$ cat src/rtl/timer_pkg.sv
`default_nettype none
// ============================================================================
//  Module      : timer_pkg
//  Description : Shared constants and digit-packing helpers for the timer
//                datapath (BCD counter chain, display decoders, timer FSM).
//  Revision    : 1.0 - initial release
// ============================================================================
package timer_pkg;

  // Width of one packed BCD digit
  localparam int BCD_W   = 4;
  // Largest legal value of a BCD digit
  localparam int BCD_MAX = 9;
  // Modulus of an ordinary (non-MSD) digit
  localparam int BCD_MOD = BCD_MAX + 1;

  // Bit position of the least-significant bit of digit i in a packed bus
  function automatic int digit_lsb(input int i);
    return i * BCD_W;
  endfunction

endpackage : timer_pkg
`default_nettype wire

$ cat src/rtl/bcd_digit.sv
`default_nettype none
// ============================================================================
//  Module      : bcd_digit
//  Description : One BCD digit register with a configurable modulus, up/down
//                stepping, parallel load with clamp to modulus-1, and
//                combinational at_min / at_max boundary flags.
//  Revision    : 1.0 - initial release
// ============================================================================
module bcd_digit
  import timer_pkg::*;
#(
  parameter int MOD = 10
) (
  input  logic             clk,
  input  logic             clearn,
  input  logic             step,
  input  logic             up,
  input  logic             ld,
  input  logic [BCD_W-1:0] din,
  output logic [BCD_W-1:0] q,
  output logic             at_min,
  output logic             at_max
);

  localparam logic [BCD_W-1:0] MAX_V = BCD_W'(MOD - 1);

  logic [BCD_W-1:0] q_d;
  logic [BCD_W-1:0] q_q;

  // Next digit value: load (clamped) has priority over a step
  always_comb begin
    q_d = q_q;
    if (ld) begin
      q_d = (din > MAX_V) ? MAX_V : din;
    end else if (step) begin
      if (up) begin
        q_d = (q_q == MAX_V) ? '0 : q_q + BCD_W'(1);
      end else begin
        q_d = (q_q == '0) ? MAX_V : q_q - BCD_W'(1);
      end
    end
  end

  // Digit register, cleared asynchronously
  always_ff @(posedge clk or negedge clearn) begin
    if (!clearn) begin
      q_q <= '0;
    end else begin
      q_q <= q_d;
    end
  end

  assign q      = q_q;
  assign at_min = (q_q == '0);
  assign at_max = (q_q == MAX_V);

endmodule : bcd_digit
`default_nettype wire

$ cat src/rtl/bcd_counter_chain.sv
`default_nettype none
// ============================================================================
//  Module      : bcd_counter_chain
//  Description : DIGITS cascaded BCD digits counting up or down, with a
//                configurable most-significant-digit modulus, saturate/wrap
//                end mode, combinational end/terminal-count flags and a
//                sticky completion flag.
//  Revision    : 1.0 - initial release
// ============================================================================
module bcd_counter_chain
  import timer_pkg::*;
#(
  parameter int DIGITS  = 4,
  parameter int MSD_MOD = 10
) (
  input  logic                      clk,
  input  logic                      clearn,
  input  logic [BCD_W*DIGITS-1:0]   in,
  input  logic                      load,
  input  logic                      en,
  input  logic                      up,
  input  logic                      hold,
  output logic [BCD_W*DIGITS-1:0]   count,
  output logic                      count_end,
  output logic                      tc,
  output logic                      done
);

  logic [DIGITS-1:0] at_min;
  logic [DIGITS-1:0] at_max;
  logic [DIGITS-1:0] boundary;
  logic [DIGITS-1:0] step;
  logic              done_d;
  logic              done_q;

  // Per-digit step enables; the carry ripples combinationally through every
  // digit in one cycle. Saturate mode simply suppresses the step at the end.
  always_comb begin
    boundary  = up ? at_max : at_min;
    count_end = &boundary;
    tc        = en & count_end;
    step      = '0;
    step[0]   = en & ~load & ~(hold & count_end);
    for (int i = 1; i < DIGITS; i++) begin
      step[i] = step[i-1] & boundary[i-1];
    end
  end

  // Sticky completion: load clears, reaching the end while enabled sets
  always_comb begin
    done_d = done_q;
    if (load) begin
      done_d = 1'b0;
    end else if (en && count_end) begin
      done_d = 1'b1;
    end
  end

  // Completion flag register
  always_ff @(posedge clk or negedge clearn) begin
    if (!clearn) begin
      done_q <= 1'b0;
    end else begin
      done_q <= done_d;
    end
  end

  assign done = done_q;

  // Digit array; only the top digit uses the MSD modulus
  for (genvar i = 0; i < DIGITS; i++) begin : g_digit
    localparam int MOD = (i == DIGITS - 1) ? MSD_MOD : BCD_MOD;
    bcd_digit #(
      .MOD (MOD)
    ) u_digit (
      .clk    (clk),
      .clearn (clearn),
      .step   (step[i]),
      .up     (up),
      .ld     (load),
      .din    (in[digit_lsb(i) +: BCD_W]),
      .q      (count[digit_lsb(i) +: BCD_W]),
      .at_min (at_min[i]),
      .at_max (at_max[i])
    );
  end

endmodule : bcd_counter_chain
`default_nettype wire

$ cat config.mk
export PLATFORM = ihp-sg13g2
export DESIGN_NAME = bcd_counter_chain
export DESIGN_NICKNAME = d
export VERILOG_FILES = /design/src/rtl/timer_pkg.sv /design/src/rtl/bcd_digit.sv /design/src/rtl/bcd_counter_chain.sv
export SDC_FILE = /design/constraint.sdc
export NUM_CORES = 1
export LEC_CHECK = 0
export ABC_AREA = 1
export BUFFER_PORTS_ARGS = -buffer_cell sg13g2_buf_2
export CORE_AREA = 30 30 164 101
export DETAILED_ROUTE_END_ITERATION = 6
export DIE_AREA = 0 0 194 131
export PLACE_DENSITY = 0.47
export SYNTH_ARGS = -nofsm -noshare
export SYNTH_HDL_FRONTEND = slang
export SYNTH_SLANG_ARGS = --single-unit
$ cat constraint.sdc
create_clock -name clk -period 1.2 [get_ports clk]
set_input_delay 0.24 -clock clk [delete_from_list [all_inputs] [get_ports clk]]
set_output_delay 0.24 -clock clk [all_outputs]
set_load 0.01 [all_outputs]
$ cat ihp-sg13g2_excerpts/config.mk
# Some lines of ihp-sg13g2/config.mk
# The design's config.mk overrides what is set with ?=.
export DONT_USE_CELLS += \
sg13g2_lgcp_1 \
sg13g2_sighold \
sg13g2_slgcp_1 \
sg13g2_dfrbp_2
export IO_PLACER_V ?= Metal2
export IO_PLACER_H ?= Metal3
export CORE_MARGIN ?= 17.5
export PLACE_DENSITY ?= 0.65
export MIN_ROUTING_LAYER    ?= Metal2
export MAX_ROUTING_LAYER    ?= Metal5
$ cat ihp-sg13g2_excerpts/tech.lef
# Some lines of ihp-sg13g2/lef/sg13g2_tech.lef
LAYER Metal1
  TYPE ROUTING ;
  DIRECTION HORIZONTAL ;
  PITCH 0.42 ;
  WIDTH 0.16 ;
END Metal1
LAYER Metal2
  TYPE ROUTING ;
  DIRECTION VERTICAL ;
  PITCH 0.48 ;
  WIDTH 0.20 ;
END Metal2
LAYER Metal3
  TYPE ROUTING ;
  DIRECTION HORIZONTAL ;
  PITCH 0.42 ;
  WIDTH 0.20 ;
END Metal3
LAYER Metal4
  TYPE ROUTING ;
  DIRECTION VERTICAL ;
  PITCH 0.48 ;
  WIDTH 0.20 ;
END Metal4
LAYER Metal5
  TYPE ROUTING ;
  DIRECTION HORIZONTAL ;
  PITCH 0.42 ;
  WIDTH 0.20 ;
END Metal5
# Some lines of ihp-sg13g2/lef/sg13g2_stdcell.lef
SITE CoreSite
  CLASS CORE ;
  SIZE 0.48 BY 3.78 ;
END CoreSite
$ cat ihp-sg13g2_excerpts/setRC.tcl
# Some lines of ihp-sg13g2/setRC.tcl
# Resistance in kohm and capacitance in pF, per um of wire. Final timing uses extracted values instead.
set_layer_rc -layer Metal2 -resistance 2.53519E-03 -capacitance 1.69121E-04
set_layer_rc -layer Metal3 -resistance 1.54329E-03 -capacitance 1.82832E-04
set_layer_rc -layer Metal4 -resistance 6.31424E-04 -capacitance 1.66454E-04
set_layer_rc -layer Metal5 -resistance 6.84051E-04 -capacitance 8.57431E-05
set_wire_rc -signal -resistance 2.07259E-03 -capacitance 1.73072E-04
set_wire_rc -clock -resistance 2.48603E-03 -capacitance 1.44812E-04
$ cat ihp-sg13g2_excerpts/cells.lib
/* An excerpt, not the whole library; the values are those that the flow read. It holds, for a
   selection of cell families, the type with the most instances after synthesis of run 1. Some cells
   of the worst setup path after synthesis of run 1 are included. Delay tables are given for some
   arcs of that path, cut to the rows and columns near its slews and loads. The other tables are
   samples, cut to their first index points. Other cells, attributes and tables are omitted. */
/* ihp-sg13g2/lib/sg13g2_stdcell_typ_1p20V_25C.lib */
library (sg13g2_stdcell_typ_1p20V_25C) {
  delay_model : table_lookup;
  capacitive_load_unit (1,pf);
  leakage_power_unit : "1pW";
  time_unit : "1ns";
  voltage_unit : "1V";
  input_threshold_pct_fall : 50;
  input_threshold_pct_rise : 50;
  nom_temperature : 25;
  nom_voltage : 1.2;
  output_threshold_pct_fall : 50;
  output_threshold_pct_rise : 50;
  slew_lower_threshold_pct_fall : 20;
  slew_lower_threshold_pct_rise : 20;
  slew_upper_threshold_pct_fall : 80;
  slew_upper_threshold_pct_rise : 80;
  operating_conditions (sg13g2_stdcell_typ_1p20V_25C) {
    process : 1;
    temperature : 25;
    voltage : 1.2;
  }
  power_lut_template (POWER_7x7ds1) {
    variable_1 : input_transition_time;
    variable_2 : total_output_net_capacitance;
  }
  lu_table_template (TIMING_DELAY_7x7ds1) {
    variable_1 : input_net_transition;
    variable_2 : total_output_net_capacitance;
  }
  cell (sg13g2_buf_4) {
    area : 14.5152;
    pin (X) {
      direction : "output";
      function : "A";
      max_capacitance : 1.2;
      timing () {
        related_pin : "A";
        timing_sense : positive_unate;
        timing_type : combinational;
        cell_fall (TIMING_DELAY_7x7ds1) {
          index_1 ("0.0186, 0.0966, 0.174");
          index_2 ("0.001, 0.0936");
          values ( \
            "0.0624446, 0.126646", \
            "0.0998451, 0.165055", \
            "0.124525, 0.191821" \
          );
        }
      }
    }
    pin (A) {
      direction : "input";
      capacitance : 0.00370215;
    }
  }
  cell (sg13g2_dfrbpq_1) {
    area : 48.9888;
    pin (Q) {
      direction : "output";
      function : "IQ";
      max_capacitance : 0.3;
      timing () {
        related_pin : "CLK";
        timing_sense : non_unate;
        timing_type : rising_edge;
        cell_rise (TIMING_DELAY_7x7ds1) {
          index_1 ("0.0186, 0.0966, 0.174");
          index_2 ("0.0234, 0.039, 0.0648");
          values ( \
            "0.221556, 0.264872, 0.336742", \
            "0.259702, 0.303134, 0.374646", \
            "0.28525, 0.328671, 0.400172" \
          );
        }
      }
    }
    pin (CLK) {
      direction : "input";
      capacitance : 0.00276968;
    }
    pin (D) {
      direction : "input";
      capacitance : 0.00141962;
    }
    pin (RESET_B) {
      direction : "input";
      capacitance : 0.00508666;
    }
    ff (IQ,IQN) {
      clear : "RESET_B'";
      clocked_on : "CLK";
      next_state : "D";
    }
  }
  cell (sg13g2_inv_1) {
    area : 5.4432;
    cell_leakage_power : 63.0032;
    pin (Y) {
      direction : "output";
      function : "!(A)";
      max_capacitance : 0.3;
    }
    pin (A) {
      direction : "input";
      capacitance : 0.00286745;
    }
  }
  cell (sg13g2_nand2_1) {
    area : 7.2576;
    cell_leakage_power : 81.2456;
    pin (Y) {
      direction : "output";
      function : "!(A*B)";
      max_capacitance : 0.3;
      timing () {
        related_pin : "B";
        timing_sense : negative_unate;
        timing_type : combinational;
        cell_fall (TIMING_DELAY_7x7ds1) {
          index_1 ("0.0966, 0.174, 0.3294");
          index_2 ("0.001, 0.0234");
          values ( \
            "0.0596944, 0.16506", \
            "0.0739712, 0.196359", \
            "0.0923331, 0.247586" \
          );
        }
      }
      internal_power () {
        related_pin : "B";
        rise_power (POWER_7x7ds1) {
          index_1 ("0.0186, 0.0966, 0.174");
          index_2 ("0.001, 0.0234, 0.039");
          values ( \
            "0.00191815, 0.00206323, 0.00203896", \
            "0.00176814, 0.00192937, 0.00193448", \
            "0.00188254, 0.00186873, 0.00190522" \
          );
        }
      }
    }
    pin (A) {
      direction : "input";
      capacitance : 0.00288593;
    }
    pin (B) {
      direction : "input";
      capacitance : 0.00297812;
    }
  }
  cell (sg13g2_nand2_2) {
    area : 10.8864;
    pin (Y) {
      direction : "output";
      function : "!(A*B)";
      max_capacitance : 0.6;
      timing () {
        related_pin : "A";
        timing_sense : negative_unate;
        timing_type : combinational;
        cell_fall (TIMING_DELAY_7x7ds1) {
          index_1 ("0.0186, 0.0966");
          index_2 ("0.001, 0.0468");
          values ( \
            "0.027759, 0.128487", \
            "0.0486642, 0.169885" \
          );
        }
      }
    }
    pin (A) {
      direction : "input";
      capacitance : 0.00559162;
    }
    pin (B) {
      direction : "input";
      capacitance : 0.00571313;
    }
  }
  cell (sg13g2_nand3_1) {
    area : 9.072;
    pin (Y) {
      direction : "output";
      function : "!(A*B*C)";
      max_capacitance : 0.3;
      timing () {
        related_pin : "A";
        timing_sense : negative_unate;
        timing_type : combinational;
        cell_fall (TIMING_DELAY_7x7ds1) {
          index_1 ("0.0186, 0.0966");
          index_2 ("0.001, 0.0234, 0.039");
          values ( \
            "0.0439296, 0.180243, 0.273306", \
            "0.0694206, 0.217081, 0.310674" \
          );
        }
      }
    }
    pin (A) {
      direction : "input";
      capacitance : 0.00287977;
    }
    pin (B) {
      direction : "input";
      capacitance : 0.00300949;
    }
    pin (C) {
      direction : "input";
      capacitance : 0.00297917;
    }
  }
  cell (sg13g2_nor2_2) {
    area : 10.8864;
    pin (Y) {
      direction : "output";
      function : "!(A+B)";
      max_capacitance : 0.3;
      timing () {
        related_pin : "A";
        timing_sense : negative_unate;
        timing_type : combinational;
        cell_rise (TIMING_DELAY_7x7ds1) {
          index_1 ("0.0186, 0.0966");
          index_2 ("0.001, 0.0234, 0.039");
          values ( \
            "0.0393946, 0.106203, 0.15156", \
            "0.0627281, 0.136898, 0.183051" \
          );
        }
      }
    }
    pin (A) {
      direction : "input";
      capacitance : 0.00580332;
    }
    pin (B) {
      direction : "input";
      capacitance : 0.00560432;
    }
  }
  cell (sg13g2_o21ai_1) {
    area : 9.072;
    cell_leakage_power : 126.64;
    pin (Y) {
      direction : "output";
      function : "!((A1+A2)*B1)";
      max_capacitance : 0.3;
      timing () {
        related_pin : "A1";
        timing_sense : negative_unate;
        timing_type : combinational;
        cell_rise (TIMING_DELAY_7x7ds1) {
          index_1 ("0.0186, 0.0966");
          index_2 ("0.001, 0.0234, 0.039");
          values ( \
            "0.0668415, 0.223627, 0.330984", \
            "0.0953483, 0.256032, 0.363672" \
          );
        }
      }
    }
    pin (A1) {
      direction : "input";
      capacitance : 0.00337155;
    }
    pin (A2) {
      direction : "input";
      capacitance : 0.0033406;
    }
    pin (B1) {
      direction : "input";
      capacitance : 0.00320963;
    }
  }
}
# [The excerpt's cells in the synthesized netlist of run 1]
[synth_cell_usage] cell="nand2_1" n=56 total_area_um2=406.4
[synth_cell_usage] cell="o21ai_1" n=36 total_area_um2=326.6
[synth_cell_usage] cell="inv_1" n=33 total_area_um2=179.6
[synth_cell_usage] cell="nand3_1" n=27 total_area_um2=244.9
[synth_cell_usage] cell="dfrbpq_1" n=17 total_area_um2=832.8
[synth_cell_usage] cell="nand2_2" n=4 total_area_um2=43.5
[synth_cell_usage] cell="nor2_2" n=4 total_area_um2=43.5
[synth_cell_usage] cell="buf_4" n=1 total_area_um2=14.5
[synth_cell_usage] cell="other types (14)" n=56 total_area_um2=529.7
[synth_cell_usage] cell="all cells" n=234 total_area_um2=2621.7

# [Worst setup path after synthesis of run 1, arc by arc]
# Ideal clock, no wire load.
[synth_launch] path_type="register to register" launch_clock_arrival_ns=0.0000
[synth_arcs] cell="dfrbpq_1" arc="CLK to Q" edges="rise to rise" input_slew_ns=0.0000 output_load_pF=0.0308 cell_delay_ns=0.2329
[synth_arcs] cell="nand2_1" arc="B to Y" edges="rise to fall" input_slew_ns=0.1326 output_load_pF=0.0033 cell_delay_ns=0.0779
[synth_arcs] cell="o21ai_1" arc="A1 to Y" edges="fall to rise" input_slew_ns=0.0445 output_load_pF=0.0143 cell_delay_ns=0.1699
[synth_arcs] cell="nand2_2" arc="B to Y" edges="rise to fall" input_slew_ns=0.1756 output_load_pF=0.0091 cell_delay_ns=0.0942
[synth_arcs] cell="nor2_2" arc="A to Y" edges="fall to rise" input_slew_ns=0.0567 output_load_pF=0.0121 cell_delay_ns=0.0856
[synth_arcs] cell="nand3_1" arc="A to Y" edges="rise to fall" input_slew_ns=0.0718 output_load_pF=0.0114 cell_delay_ns=0.1280
[synth_arcs] cell="nand3_1" arc="A to Y" edges="fall to rise" input_slew_ns=0.1220 output_load_pF=0.0057 cell_delay_ns=0.0720
[synth_arcs] cell="nand2_2" arc="A to Y" edges="rise to fall" input_slew_ns=0.0567 output_load_pF=0.0092 cell_delay_ns=0.0579
[synth_arcs] cell="buf_4" arc="A to X" edges="fall to fall" input_slew_ns=0.0462 output_load_pF=0.0297 cell_delay_ns=0.0957
[synth_arcs] cell="nand3_1" arc="A to Y" edges="fall to rise" input_slew_ns=0.0380 output_load_pF=0.0029 cell_delay_ns=0.0374
[synth_arcs] cell="nand2_1" arc="A to Y" edges="rise to fall" input_slew_ns=0.0433 output_load_pF=0.0014 cell_delay_ns=0.0393
[synth_capture] arrival_time_ns=1.0908 t_required_ns=1.0801 path_slack_ns=-0.0107

==> metrics.yaml, run 1 <==
run_status:
  result_of_the_run: "finished, violations left"
  failing_checks: "negative setup slack"
placement:
  io_buffers: 40
  place_worst_setup_slack_ns: -0.137
  hpwl_mm: 6.31
  gp_congestion: 0.508
detailed_routing:
  antenna_violating_nets_post_route: 0
  routed_wl_metal4_um: 27
  drtIter0Drc: 32
  detail_route.wirelength.metal2_mm: 3.35
  remaining_drc_errors: 0
  wl_mm: 7.62
  wl_metal3_mm: 4.24
  drt-pass1-iter-count: 4
  dr_total_vias: 1795
  drt-wirelength-per-cell_um: 21.8
  vias_per_cell: 5.14
critical_path:
  cp-end-kind: "register"
  critical_path.top_delay_family: "simple AND/OR/NAND/NOR gates"
  critical_path.max_fanout: 4
  worst_ep_required_time_ns: 1.26
  crit_type: "register to register"
  worst_path_largest_cell_delay_ns: 0.20
  slowest_stage: "sg13g2_dfrbpq_2"
  path_cells: "nor2_2 -> nand3_1 -> nand2_2 -> nand2_2 -> nor2_2 -> nand2_2 -> inv_2 -> nand2_2 -> buf_1 -> buf_1 -> buf_1 -> buf_1 -> buf_1 -> buf_1 -> a21oi_2"
  timing.critical_path.arrival_ns: 1.43
  critical_path.startpoint_type: "register"
  path_buf_inv: 7
  cp_common_cell: "sg13g2_buf_1"
yosys:
  seq_area_frac_synth_pct: 31.8
  synth.mux.area_fraction_pct: 0
  synth_compound_gate_area_share_pct: 17.5
  syn_area_per_cell_um2: 11.2
  ys.warnings.count: 1
  yosysUniqueCellTypes: 22
  synth.cell_area_um2: 2620
  mappedNetlistNets: 256
  synthesized_area_fraction_occupied_by_xor_and_xnor_cells_pct: 2.77
  largest_family_of_logic_cells_by_synthesized_area: "simple AND/OR/NAND/NOR gates"
  ys_seq_elements: 17
  netlist_instances: 234
  post_synth_and_or_nand_nor_area_fraction_pct: 38.3
grt:
  antenna_found_initial: 0
  globalRoute.totalOverflow: 0
  grt_first_pass_wirelength_mm: 11.6
  vias_in_the_first_global_route: 2026
  grt_usage_pct: 4.02
  grt_max_degree: 9
pwr:
  leak_nw: 347
  power.density_cell_area_nw_per_um2: 536
  sequentialPowerShare_pct: 47.3
  combPwrFrac_pct: 37.0
  share_clk_of_total_power_pct: 15.7
  cell_internal_pwr_mw: 1.37
  ir_drop_mv: 12.8
  p_sw_share_pct: 30.7
  switchingPower_mw: 0.610
floorplanning:
  starting_density_of_the_core_pct: 28.9
  floorplan.tapcells: 0
  area_of_the_core_um2: 9080
  num_io_pins: 41
  fp.dieArea_um2: 25400
  die_y_um: 131
  rows: 18
  die_w_um: 194
timing:
  max_freq_mhz: 731
  max_fanout_violation_count: 0
  timing.slew.headroom_pct: 90.2
  hold_viol_final: 0
  tightestPinTransition_ns: 0.246
  final_min_period_over_clock_period_pct: 114
  finalWorstSetupSlack_ns: -0.169
  timing.final.max_slew_violations: 0
  finClkSkew_ns: 0.00358
  whs_ns: 0.246
  fin_crit_ns: 1.37
  report.final.setup_viol: 19
  grt_setup_unrepaired: "yes"
min_path:
  hold_path_class: "input pin to async pin"
clock_tree:
  numCtsBuffers: 5
  root_buffer: "sg13g2_buf_4"
  buffer_depth_of_the_longest_clock_path: 2
  cts.sink_count: 17
  htree_num_levels: 2
  cts_tree: "done"
  insertion_delay_ns: 0.18
  post_cts_hold_buffer_count: 0
  path_clk_slew_ns: 0.04
run:
  maxCapViolCount: 0
layout:
  area_growth_pct: 41.2
  postLayoutCoreUtil_pct: 40.8
  finish.net_count: 370
  nFillCells: 633
  final_layout_size_suffix_gt1_share_pct: 24.6
  num_antenna_cells: 0
## cell type report
class	count	area (µm²)	area share (%)
Multi-Input combinational cell	176	1570	42.5
Timing Repair Buffer	113	989	26.7
Sequential cell	17	847	22.9
Inverter	35	203	5.49
Clock buffer	5	72.6	1.96
Clock inverter	3	16.3	0.441
## per-layer routing
metal / track usage, % / vias to the layer above / part of all wire [%]
Metal1: - / 998 / -
Metal2: 7.35 / 791 / 44
Metal3: 8.54 / 6 / 56
Metal5: 0 / - / 0
Metal4: 0 / 0 / 0.35
## cells in the mapped netlist (all sizes together)
| library cell | instances | area share (%) |
|---|---|---|
| nor3 | 3 | 1.3 |
| xnor2 | 5 | 2.8 |
| a21oi | 11 | 3.8 |
| nand3 | 27 | 9.3 |
| dfrbpq | 17 | 32 |
| nor2b | 4 | 1.4 |
| inv | 35 | 7.5 |
| nand2 | 60 | 17 |
| nand3b | 2 | 0.97 |
| nand4 | 2 | 0.83 |
| nor2 | 17 | 5.3 |
| nand2b | 6 | 2.1 |
| buf | 6 | 2.1 |
| a22oi | 3 | 1.2 |
| o21ai | 36 | 12 |
## metrics by stage
step / cells / setup TNS [ns] / total power [mW] / instance area (µm²)
final: 349 / -2.46 / 1.98 / 3700
after detailed placement: 326 / -1.78 / 1.64 / 3410
after global placement: 326 / -0.957 / 1.65 / 3410
after floorplan: 234 / 0 / 1.32 / 2620
after global routing: 349 / -4.60 / 2.12 / 3700
after CTS: 344 / -2.02 / 1.97 / 3610
## flip-flops by register name, summed over array words and instances, names as in the netlist
name and flops:
done 1, g_digit.u_digit.q 16
## worst reg2reg max path, delay by kind of cell (launching register included)
| kind | cells | stage delay (ns) |
|---|---|---|
| AND/OR/NAND/NOR | 7 | 0.57 |
| buffers and inverters | 7 | 0.42 |
| flip-flops | 1 | 0.20 |
| AO/OA/AOI/OAI | 1 | 0.05 |
## cell families (layout without fill, tap and decap cells)
kind of cell,Yosys count,count (layout)
AND/OR/NAND/NOR,121,121
AO/OA/AOI/OAI,50,50
buffers and inverters,41,156
flip-flops,17,17
XOR/XNOR,5,5
## worst paths after layout
| check | slack (ns) | end | startpoint | cells past startpoint |
|---|---|---|---|---|
| max | -0.17 | done | g_digit[0].u_digit.q[0] | 15 |
| min | 0.25 | g_digit[0].u_digit.q[0] | clearn | 1 |
| max reg2reg | -0.17 | done | g_digit[0].u_digit.q[0] | 15 |
| min reg2reg | 0.32 | done | done | 2 |
| max in group asynchronous | 0.64 | g_digit[3].u_digit.q[2] | clearn | 2 |
| min in group clk | 0.25 | done | load | 2 |
## power by group through the flow
stage                     logic (mW)  clock network, mW  registers, mW
final                          0.734              0.311          0.940
after CTS                      0.719              0.318          0.933
after global routing           0.824              0.348          0.947
after detailed placement       0.702                  0          0.937
after global placement         0.715                  0          0.937
after floorplan                0.335                  0          0.981
## cell usage in the layout (no fill, tap or decap)
cell type / instances
sg13g2_nor2b_1: 4
sg13g2_a22oi_1: 3
sg13g2_nand3b_1: 2
sg13g2_nor3_1: 2
sg13g2_dfrbpq_1: 9
sg13g2_nand3_1: 27
sg13g2_dfrbpq_2: 8
sg13g2_buf_4: 9
sg13g2_o21ai_1: 36
sg13g2_nor2_1: 12
sg13g2_xnor2_1: 5
sg13g2_nor3_2: 1
sg13g2_inv_2: 4
sg13g2_buf_2: 41
sg13g2_buf_1: 64
sg13g2_buf_8: 4
sg13g2_inv_4: 1
sg13g2_nor2_2: 5
sg13g2_inv_1: 33
sg13g2_nand4_1: 2
sg13g2_a21oi_1: 10
sg13g2_a21oi_2: 1
sg13g2_nand2_1: 48
sg13g2_nand2_2: 12
sg13g2_nand2b_1: 6
## repair_timing
action	CTS	global route
cloned	0	0
gates resized for setup	12	13
pin swaps	6	12
setup buffers	11	6
endpoints found under the setup margin	18	19
endpoints found under the hold margin	0	0
(Power assumes the default switching activity.)
==> inputs of run 2 (changes only) <==
--- a/config.mk
+++ b/config.mk
@@ -7,10 +7,10 @@
 export LEC_CHECK = 0
 export ABC_AREA = 1
 export BUFFER_PORTS_ARGS = -buffer_cell sg13g2_buf_2
-export CORE_AREA = 30 30 164 101
+export CORE_AREA = 30 30 104 107
 export DETAILED_ROUTE_END_ITERATION = 6
-export DIE_AREA = 0 0 194 131
-export PLACE_DENSITY = 0.47
+export DIE_AREA = 0 0 134 137
+export PLACE_DENSITY = 0.73
 export SYNTH_ARGS = -nofsm -noshare
 export SYNTH_HDL_FRONTEND = slang
 export SYNTH_SLANG_ARGS = --single-unit
==> metrics.yaml, run 2 (synthesized netlist as in run 1, its figures left out) <==
placement:
  io_buffers: 40
  place_worst_setup_slack_ns: -0.0628
  placedCellCount: 334
  gp_congestion: 0.502
  placed_cell_area_um2: 3480
  hpwl_mm: 5.65
detailed_routing:
  drt-wirelength-per-cell_um: 19.8
  dr_total_vias: 1940
  drtIter0Drc: 81
  antenna_violating_nets_post_route: 0
  drt-pass1-iter-count: 4
  detail_route.wirelength.metal2_mm: 3.97
  vias_per_cell: 5.40
  wl_metal3_mm: 2.73
  routed_wl_metal4_um: 396
  remaining_drc_errors: 0
  wl_mm: 7.10
timing:
  finClkSkew_ns: 0.00887
  fin_crit_ns: 1.41
  max_fanout_violation_count: 0
  final_min_period_over_clock_period_pct: 118
  hold_viol_final: 0
  tightestPinTransition_ns: 0.276
  finalWorstSetupSlack_ns: -0.213
  timing.final.max_slew_violations: 0
  grt_setup_unrepaired: "yes"
  whs_ns: 0.227
  max_freq_mhz: 708
  report.final.setup_viol: 18
  timing.slew.headroom_pct: 89.0
critical_path:
  timing.critical_path.arrival_ns: 1.17
  crit_type: "register to output port"
  cp-end-kind: "output port"
  critical_path.startpoint_type: "register"
  critical_path.max_fanout: 4
  worst_ep_required_time_ns: 0.96
layout:
  layout.cells.most_common: "sg13g2_buf_1"
  area_growth_pct: 42.6
  top_library_cells_by_usage_in_the_layout_fill_and_taps_aside: "sg13g2_buf_1, sg13g2_nand2_1, sg13g2_buf_2"
  finish.instance_area_um2: 3740
  nFillCells: 341
  max_reg_flops: 16
  fin_cells: 359
  final_layout_size_suffix_gt1_share_pct: 20.6
  multi_input_comb_area_um2: 1560
  register_area_um2: 838
  finish.net_count: 380
  num_antenna_cells: 0
clock_tree:
  cts.sink_count: 17
  root_buffer: "sg13g2_buf_4"
  insertion_delay_ns: 0.19
  htree_num_levels: 2
  path_clk_slew_ns: 0.05
  numCtsBuffers: 5
  buffer_depth_of_the_longest_clock_path: 2
  cts_tree: "done"
floorplanning:
  num_io_pins: 41
  rows: 20
  die_y_um: 137
  starting_density_of_the_core_pct: 47.2
  area_of_the_core_um2: 5550
  fp.dieArea_um2: 18400
  floorplan.tapcells: 0
  die_w_um: 134
run_status:
  result_of_the_run: "finished, violations left"
  failing_checks: "negative setup slack"
pwr:
  power.density_cell_area_nw_per_um2: 532
  ir_drop_mv: 5.56
  leak_nw: 127
grt:
  grt_first_pass_wirelength_mm: 11.1
  vias_in_the_first_global_route: 1873
  grt_usage_pct: 5.28
  grt_max_degree: 9
  globalRoute.totalOverflow: 0
  antenna_found_initial: 0
min_path:
  hold_path_class: "input pin to register"
run:
  maxCapViolCount: 0
[run 2: changes by cell type in the layout (fill, tap and decap cells not counted)]
cell / delta
sg13g2_a21oi_1: +1
sg13g2_a21oi_2: -1
sg13g2_buf_1: +12
sg13g2_buf_2: +1
sg13g2_buf_4: -4
sg13g2_buf_8: +1
sg13g2_dfrbpq_1: +5
sg13g2_dfrbpq_2: -5
sg13g2_inv_1: +1
sg13g2_inv_2: -1
sg13g2_nand2_1: +3
sg13g2_nand2_2: -3
[run 2: path summary, 6_finish.rpt]
kind	from	to	slack [ns]	depth (start not counted)
min in group asynchronous	clearn	g_digit[0].u_digit.q[1]	0.25	1
min reg2reg	done	done	0.30	2
max reg2reg	g_digit[0].u_digit.q[0]	g_digit[1].u_digit.q[0]	-0.14	12
max	g_digit[0].u_digit.q[0]	tc	-0.21	11
max in group asynchronous	clearn	g_digit[2].u_digit.q[1]	0.66	2
min	load	done	0.23	2
[run 2: report_power, final]
part | internal (mW) | switching (mW)
logic | 0.337 | 0.405
clock network | 0.161 | 0.149
registers | 0.885 | 0.0520
[run 2: worst max-delay path, stage by stage (launching register included)]
cell	delay (ns)
sg13g2_dfrbpq_2	0.21
sg13g2_buf_2	0.08
sg13g2_nand2_2	0.04
sg13g2_o21ai_1	0.13
sg13g2_nand2_2	0.09
sg13g2_nor2_2	0.08
sg13g2_buf_1	0.09
sg13g2_nand2_2	0.05
sg13g2_inv_2	0.04
sg13g2_nand2_2	0.07
sg13g2_inv_2	0.04
sg13g2_buf_8	0.07
[run 2: repair_timing]
action | 4_1_cts | 5_1_grt
setup buffers | 25 | 4
endpoints found under the setup margin | 18 | 19
gates resized for setup | 9 | 5
cloned | 0 | 0
pin swaps | 17 | 12
hold buffers | 0 | 0
[run 2: final cells by class]
cell class              count  area share [%]
inverters                  35            5.39
repair buffers            123            28.1
clock inverters             3           0.437
flip-flops and latches     17            22.4
multi-input cells         176            41.7
clock buffers               5            1.94
[run 2: through the flow]
stage                     power, mW  TNS [ns]  utilization (%)
after global routing           2.11     -3.68             67.3
final                          1.99     -2.14             67.3
after detailed placement       1.64    -0.562             62.7
after global placement         1.62    -0.527             62.7
after CTS                      1.99    -0.883             66.9
after floorplan                1.32         0                -
[run 2: routing by layer]
layer	part of all wire (%)	global-route usage [%]	up-vias
Metal1	-	-	1021
Metal3	38	7.34	80
Metal2	56	14.4	839
Metal5	0	0	-
Metal4	5.6	0.0485	0
==> inputs of run 3 (changes only) <==
==> constraint.sdc (replaced) <==
create_clock -name clk -period 1.24 [get_ports clk]
set_input_delay 0.248 -clock clk [delete_from_list [all_inputs] [get_ports clk]]
set_output_delay 0.248 -clock clk [all_outputs]
set_load 0.01 [all_outputs]
==> metrics.yaml, run 3 (synthesized netlist as in run 1, its figures left out) <==
pwr:
  ir_drop_mv: 6.14
  power.density_cell_area_nw_per_um2: 520
  leak_nw: 132
timing:
  tightestPinTransition_ns: 0.245
  report.final.setup_viol: 18
  max_freq_mhz: 707
  grt_setup_unrepaired: "yes"
  finalWorstSetupSlack_ns: -0.173
  timing.slew.headroom_pct: 90.2
  max_fanout_violation_count: 0
  finClkSkew_ns: 0.00969
  whs_ns: 0.255
  timing.final.max_slew_violations: 0
  hold_viol_final: 0
  final_min_period_over_clock_period_pct: 114
  fin_crit_ns: 1.41
grt:
  globalRoute.totalOverflow: 0
  grt_max_degree: 9
  grt_first_pass_wirelength_mm: 10.9
  antenna_found_initial: 0
  grt_usage_pct: 5.14
  vias_in_the_first_global_route: 1841
clock_tree:
  numCtsBuffers: 5
  cts_tree: "done"
  htree_num_levels: 2
  root_buffer: "sg13g2_buf_4"
  insertion_delay_ns: 0.19
  path_clk_slew_ns: 0.05
  cts.sink_count: 17
  buffer_depth_of_the_longest_clock_path: 2
  post_cts_hold_buffer_count: 0
critical_path:
  cp-end-kind: "output port"
  crit_type: "register to output port"
  critical_path.top_delay_family: "buffers and inverters"
  critical_path.startpoint_type: "register"
  worst_path_largest_cell_delay_ns: 0.20
  critical_path.max_fanout: 3
  cp_common_cell: "sg13g2_nand2_2"
  path_cells: "buf_1 -> nand2_2 -> o21ai_1 -> nand2_2 -> nor2_2 -> buf_1 -> nand2_2 -> inv_2 -> nand2_2 -> inv_1 -> buf_2"
  timing.critical_path.arrival_ns: 1.17
  slowest_stage: "sg13g2_dfrbpq_2"
  path_buf_inv: 5
  worst_ep_required_time_ns: 0.99
run_status:
  failing_checks: "negative setup slack"
  result_of_the_run: "finished, violations left"
run:
  maxCapViolCount: 0
floorplanning:
  starting_density_of_the_core_pct: 47.2
  num_io_pins: 41
  die_w_um: 134
  rows: 20
  floorplan.tapcells: 0
  die_y_um: 137
  area_of_the_core_um2: 5550
  fp.dieArea_um2: 18400
detailed_routing:
  dr_total_vias: 1847
  wl_metal3_mm: 2.75
  remaining_drc_errors: 0
  drt-wirelength-per-cell_um: 19.3
  routed_wl_metal4_um: 193
  drt-pass1-iter-count: 4
  detail_route.wirelength.metal2_mm: 3.88
  vias_per_cell: 5.22
  drtIter0Drc: 112
  wl_mm: 6.83
  antenna_violating_nets_post_route: 0
layout:
  area_growth_pct: 40.2
  final_layout_size_suffix_gt1_share_pct: 22.3
  layout.cells.most_common: "sg13g2_buf_1"
  nFillCells: 331
  top_library_cells_by_usage_in_the_layout_fill_and_taps_aside: "sg13g2_buf_1, sg13g2_nand2_1, sg13g2_buf_2"
  max_reg_flops: 16
  finish.net_count: 375
  num_antenna_cells: 0
placement:
  gp_congestion: 0.512
  place_worst_setup_slack_ns: -0.0921
  io_buffers: 40
  hpwl_mm: 5.49
min_path:
  hold_path_class: "input pin to async pin"
[run 3: metrics by stage]
| stage | std cells | total power, mW | area, µm² | TNS (ns) | utilization (%) |
|---|---|---|---|---|---|
| final | 354 | 1.91 | 3680 | -2.12 | 66.2 |
| after detailed placement | 329 | 1.56 | 3400 | -1.08 | 61.2 |
| after global routing | 354 | 2.03 | 3680 | -3.92 | 66.2 |
| after floorplan | 234 | 1.27 | 2620 | 0 | - |
| after CTS | 348 | 1.89 | 3600 | -0.916 | 64.8 |
| after global placement | 329 | 1.55 | 3400 | -0.0684 | 61.2 |
[run 3: power by group]
part | total, mW | switching (mW) | internal [mW]
clock network | 0.297 | 0.142 | 0.155
registers | 0.912 | 0.0503 | 0.862
logic | 0.702 | 0.386 | 0.316
total | 1.91 | 0.578 | 1.33
[run 3: layout make-up]
class                   count  area (µm²)  share of cell area (%)
flip-flops and latches     17         846                    23.0
inverters                  35         201                    5.48
multi-input cells         176        1570                    42.6
clock inverters             3        16.3                   0.444
repair buffers            118         974                    26.5
clock buffers               5        72.6                    1.97
[run 3: final timing paths]
kind,startpoint,end,slack [ns],depth (start not counted)
setup / recovery,g_digit[0].u_digit.q[0],tc,-0.17,11
hold / removal,clearn,g_digit[0].u_digit.q[1],0.26,1
setup reg to reg,g_digit[0].u_digit.q[0],g_digit[2].u_digit.q[3],-0.13,11
hold reg to reg,done,done,0.30,2
max in group asynchronous,clearn,g_digit[2].u_digit.q[2],0.69,2
min in group clk,done,done,0.30,2
[run 3: routing by layer]
layer / part of all wire, % / up-vias / global-route usage [%]
Metal5: 0 / - / 0
Metal4: 2.8 / 0 / 0.0485
Metal3: 40 / 48 / 7.73
Metal2: 57 / 788 / 13.3
Metal1: - / 1011 / -
[run 3: what timing repair did]
item	CTS	global route
resized for setup	13	8
endpoints found under the hold margin	0	0
pin swaps	13	11
endpoints found under the setup margin	18	19
setup buffers	28	7
[run 3: worst reg2reg max path, stage delays in order, from the launching register on]
cell and delay (ns):
sg13g2_dfrbpq_2 0.20, sg13g2_buf_1 0.09, sg13g2_nand2_2 0.06, sg13g2_o21ai_1 0.15
sg13g2_nand2_2 0.09, sg13g2_nor2_2 0.06, sg13g2_buf_1 0.08, sg13g2_nand3_1 0.15
sg13g2_nand3_1 0.09, sg13g2_nand2_2 0.08, sg13g2_buf_4 0.11, sg13g2_o21ai_1 0.08
